**config.mk**
```make
export PLATFORM = ihp-sg13g2
export DESIGN_NAME = mod_msg_sched
export DESIGN_NICKNAME = d
export VERILOG_FILES = /design/src/rtl/mod_msg_sched.sv
export SDC_FILE = /design/constraint.sdc
export NUM_CORES = 2
export LEC_CHECK = 0
export BUFFER_PORTS_ARGS = -buffer_cell sg13g2_buf_4
export CAP_MARGIN = 20
export CORE_ASPECT_RATIO = 0.8
export CORE_MARGIN = 20
export CORE_UTILIZATION = 27
export CTS_CLUSTER_DIAMETER = 120
export CTS_CLUSTER_SIZE = 7
export DETAILED_ROUTE_END_ITERATION = 6
export SLEW_MARGIN = 20
export SYNTH_ARGS = -nofsm -noshare
export SYNTH_HDL_FRONTEND = slang
export SYNTH_SLANG_ARGS = --single-unit
export TNS_END_PERCENT = 100
```
**constraint.sdc**
```tcl
create_clock -name clk -period 5.1 [get_ports clk]
set_input_delay 0.51 -clock clk [delete_from_list [all_inputs] [get_ports clk]]
set_output_delay 0.51 -clock clk [all_outputs]
set_load 0.02 [all_outputs]
```
**src/rtl/mod_msg_sched.sv**
```systemverilog
// SHA-256 message-schedule generator: 16 words in, W[0..63] out with round index.
// Latency 1 cycle in->out; output register stalls (and IN_READY drops) while W_READY is low.
`timescale 1ns/1ps
module mod_msg_sched #(
    parameter int ROUNDS = 64
) (
    input  logic        clk,
    input  logic        rst_n,
    input  logic        start,
    input  logic [31:0] word_in,
    input  logic        in_valid,
    output logic        in_ready,
    output logic [31:0] w_out,
    output logic [5:0]  t_out,
    output logic        w_last,
    output logic        w_valid,
    input  logic        w_ready,
    output logic        busy
);
    localparam logic [5:0] LAST_T = 6'(ROUNDS - 1);

    typedef enum logic [1:0] {IDLE, LOAD, EXPAND} state_t;

    state_t      state, state_nxt;
    logic [5:0]  t;
    logic [31:0] msg_buf [16];

    logic        free, load_fire, gen_fire;
    logic [3:0]  idx, i14, i9, i1;
    logic [31:0] w_new;

    function automatic logic [31:0] sig0(input logic [31:0] x);
        return {x[6:0], x[31:7]} ^ {x[17:0], x[31:18]} ^ (x >> 3);
    endfunction

    function automatic logic [31:0] sig1(input logic [31:0] x);
        return {x[16:0], x[31:17]} ^ {x[18:0], x[31:19]} ^ (x >> 10);
    endfunction

    assign free      = !w_valid || w_ready;
    assign load_fire = in_valid && in_ready;
    // t wraps to 0 after W[63] is loaded; that marks the generator as finished.
    assign gen_fire  = (state == EXPAND) && free && (t != 6'd0);

    assign idx   = t[3:0];
    assign i14   = idx + 4'd14;
    assign i9    = idx + 4'd9;
    assign i1    = idx + 4'd1;
    assign w_new = sig1(msg_buf[i14]) + msg_buf[i9] + sig0(msg_buf[i1]) + msg_buf[idx];

    always_ff @(posedge clk or negedge rst_n) begin
        if (!rst_n) state <= IDLE;
        else        state <= state_nxt;
    end

    always_comb begin
        state_nxt = state;
        case (state)
            IDLE:    if (start) state_nxt = LOAD;
            LOAD:    if (load_fire && t == 6'd15) state_nxt = EXPAND;
            EXPAND:  if (w_valid && w_ready && w_last) state_nxt = IDLE;
            default: state_nxt = IDLE;
        endcase
    end

    always_comb begin
        in_ready = (state == LOAD) && free;
        busy     = (state != IDLE);
    end

    always_ff @(posedge clk or negedge rst_n) begin
        if (!rst_n) begin
            t       <= '0;
            w_out   <= '0;
            t_out   <= '0;
            w_last  <= 1'b0;
            w_valid <= 1'b0;
            for (int i = 0; i < 16; i++) msg_buf[i] <= '0;
        end else begin
            if (state == IDLE && start) t <= '0;
            if (load_fire) begin
                msg_buf[idx] <= word_in;
                w_out        <= word_in;
                t_out        <= t;
                w_last       <= 1'b0;
                w_valid      <= 1'b1;
                t            <= t + 6'd1;
            end else if (gen_fire) begin
                msg_buf[idx] <= w_new;
                w_out        <= w_new;
                t_out        <= t;
                w_last       <= (t == LAST_T);
                w_valid      <= 1'b1;
                t            <= t + 6'd1;
            end else if (free) begin
                w_valid <= 1'b0;
                w_last  <= 1'b0;
            end
        end
    end
endmodule

```
==> results.ini <==
[outcome]
status=complete, but fails checks
violations=fanout limit

[sta]
setup-violations-final=0
worst_pin_slew_ns=0.869
slew_headroom_pct=65.3
drv_slew=0
whs_ns=0.289
finalCritPeriodShare_pct=95.8
period_minus_slack_ns=4.89
drv_fanout=1
fmax_ghz=0.205
clock-skew-final_ns=0.0371
hold_viol=0

[synth]
ys.flop_type=dfrbpq_1
syn_area_per_cell_um2=18.5
synth_cell_types=37
synth_top_area_share_pct=35.5
syn_nets=4214
yosysMostFrequentCell=dfrbpq_1
ys.warnings.count=1
synthesis.area_um2=77200
yosysTopAreaCell=dfrbpq_1
ys_seq_area_share_pct=35.5
ys_top_cells_by_count=dfrbpq_1 (560), mux2_1 (422), nand2_1 (421)
ys_ff_latch=560
syn_inst=4177
yosys-top-cells-area=dfrbpq_1 (36%), mux4_1 (17%), mux2_1 (9.9%), o21ai_1 (4.3%), xnor2_1 (4.0%)

[min_path]
hold_class=reg2reg
min_from=t_out[1]$_DFFE_PN0P_
hold_path_depth=2
hold_end=t_out[1]$_DFFE_PN0P_

[worst_setup_path]
path_depth=28
cp_slowest_stage_delay_ns=0.41
worstSetupStartpointType=flip-flop
crit_type=reg2reg
worstPathRequired_ns=5.32
r2r_cells=28
arrival_ns=5.11
path_max_fanout=8
r2r-end=w_out[19]$_DFFE_PN0P_
path_delay_family=buffers and inverters
ff2ff_setup_slack_ns=0.21
slowest_stage=a221oi_1
crit_path_end_kind=flip-flop
path_buf_inv=9
critPathMostFrequentCell=buf_1
r2r-start=t[0]$_DFFE_PN0P_

[route]
drt_iter0_drc=2871
vias_per_cell=7.69
drc=0
wl_per_cell_um=45.6
first_pass_iters=5
drt-total-wl_um=208000
ant_nets=0
vias=35000

[clocking]
cts_sinks=560
ctsHoldBuffers=0
clk_pin_slew_worst_paths_ns=0.03
cts_tree=done
clockBufferDepth=3
numCtsBuffers=97
clk_latency_ns=0.37
cts_root_buf=buf_16
h-tree-depth=4

[placement]
portBuffers=78
globalplace.congestion=0.548
post-dp-hpwl_um=168000

[grt]
grt_pass1_wl_um=294000
grt_max_degree=17
grt_pass1_vias=35000
overflow=0
antenna_found_initial=0
grtUsageTotal_pct=7.88

[die]
io_pins=79
dieArea_um2=331000
die_h_um=518
die_w_um=638
tap_cells=0
rows=125
core_um2=282000
start_util_pct=27.4

[flow_run]
cap_violations=0

[final_layout]
antenna_cells=0
fillers=18400
final_nets=4589
area_growth_syn_to_layout_pct=6.16
drive_gt1_share_pct=7.80
final_util_pct=29.0

## flip-flops by register name, summed over array words and instances (netlist names)
signal,count
w_out,32
t,6
t_out,6
state,2
w_valid,1
w_last,1
msg_buf,512
## layout by cell type, fill, tap and decap left out, types with 81 or more instances in the layout
| cell | synthesis | layout |
|---|---|---|
| mux4_1 | 347 | 347 |
| and2_1 | 87 | 87 |
| buf_1 | 262 | 552 |
| nand3_1 | 81 | 81 |
| buf_2 | 67 | 103 |
| nor2_1 | 337 | 337 |
| a21oi_1 | 292 | 290 |
| buf_16 | 32 | 97 |
| buf_4 | 76 | 99 |
| xnor2_1 | 215 | 215 |
| nand2_1 | 421 | 421 |
| dfrbpq_1 | 560 | 560 |
| o21ai_1 | 370 | 370 |
| xor2_1 | 88 | 88 |
| mux2_1 | 422 | 421 |
## per-stage QoR
stage	area (um2)	setup slack (ns)	setup TNS [ns]	cells
floorplan	77200	1.44	0	4177
global placement	77500	0.286	0	4449
finish	82000	0.213	0	4550
global route	82000	-0.00230	-0.00230	4550
CTS	81900	0.178	0	4546
detailed placement	77500	0.218	0	4449
## worst max-delay path by stage
stage | from | to | slack [ns]
floorplan | t[1]$_DFFE_PN0P_ | msg_buf[158]$_DFFE_PN0P_ | 1.44
global placement | t[1]$_DFFE_PN0P_ | msg_buf[95]$_DFFE_PN0P_ | 0.29
CTS | t[1]$_DFFE_PN0P_ | msg_buf[511]$_DFFE_PN0P_ | 0.18
detailed placement | t[1]$_DFFE_PN0P_ | msg_buf[511]$_DFFE_PN0P_ | 0.22
global route | t[2]$_DFFE_PN0P_ | msg_buf[511]$_DFFE_PN0P_ | -0.002
finish | t[0]$_DFFE_PN0P_ | w_out[19]$_DFFE_PN0P_ | 0.21
## worst reg2reg max path, delay by kind of cell (launching register included)
kind / cells / stage delay, ns
buf+inv: 9 / 1.56
compound gates: 8 / 1.50
xor+xnor: 5 / 0.84
simple gates: 6 / 0.62
flops: 1 / 0.26
## routing by layer
metal   vias up  routed length, um  GRT usage, %  part of all wire [%]
Metal3     1440             104000          14.4                    50
Metal5        -               1550         0.124                  0.75
Metal2    17000              91500          16.6                    44
Metal1    16400                  -             -                     -
Metal4      106              11100         0.496                   5.3
## final cells by class
class	count	area (um2)	share of cell area, %
timing repair buffer	787	7160	8.73
multi-input combinational	3054	42700	52.1
clock buffer	97	4400	5.37
sequential	560	27400	33.5
inverter	52	288	0.352
## cells by family (layout without fill, tap and decap cells)
family          count (synthesis)  in the layout  share of synthesized area (%)
compound gates                788            788                           9.85
mux                           770            770                           27.1
xor+xnor                      303            303                           5.69
buf+inv                       563            936                           9.19
simple gates                 1193           1193                           12.7
flops                         560            560                           35.5
## timing repair
action | in CTS | in global routing
setup buffers | 0 | 4
endpoints found under the setup margin | 0 | 91
gates resized for setup | 0 | 18
Power is not shown: default switching activity piles up to over one toggle a cycle in this logic, so the estimate is an artifact.
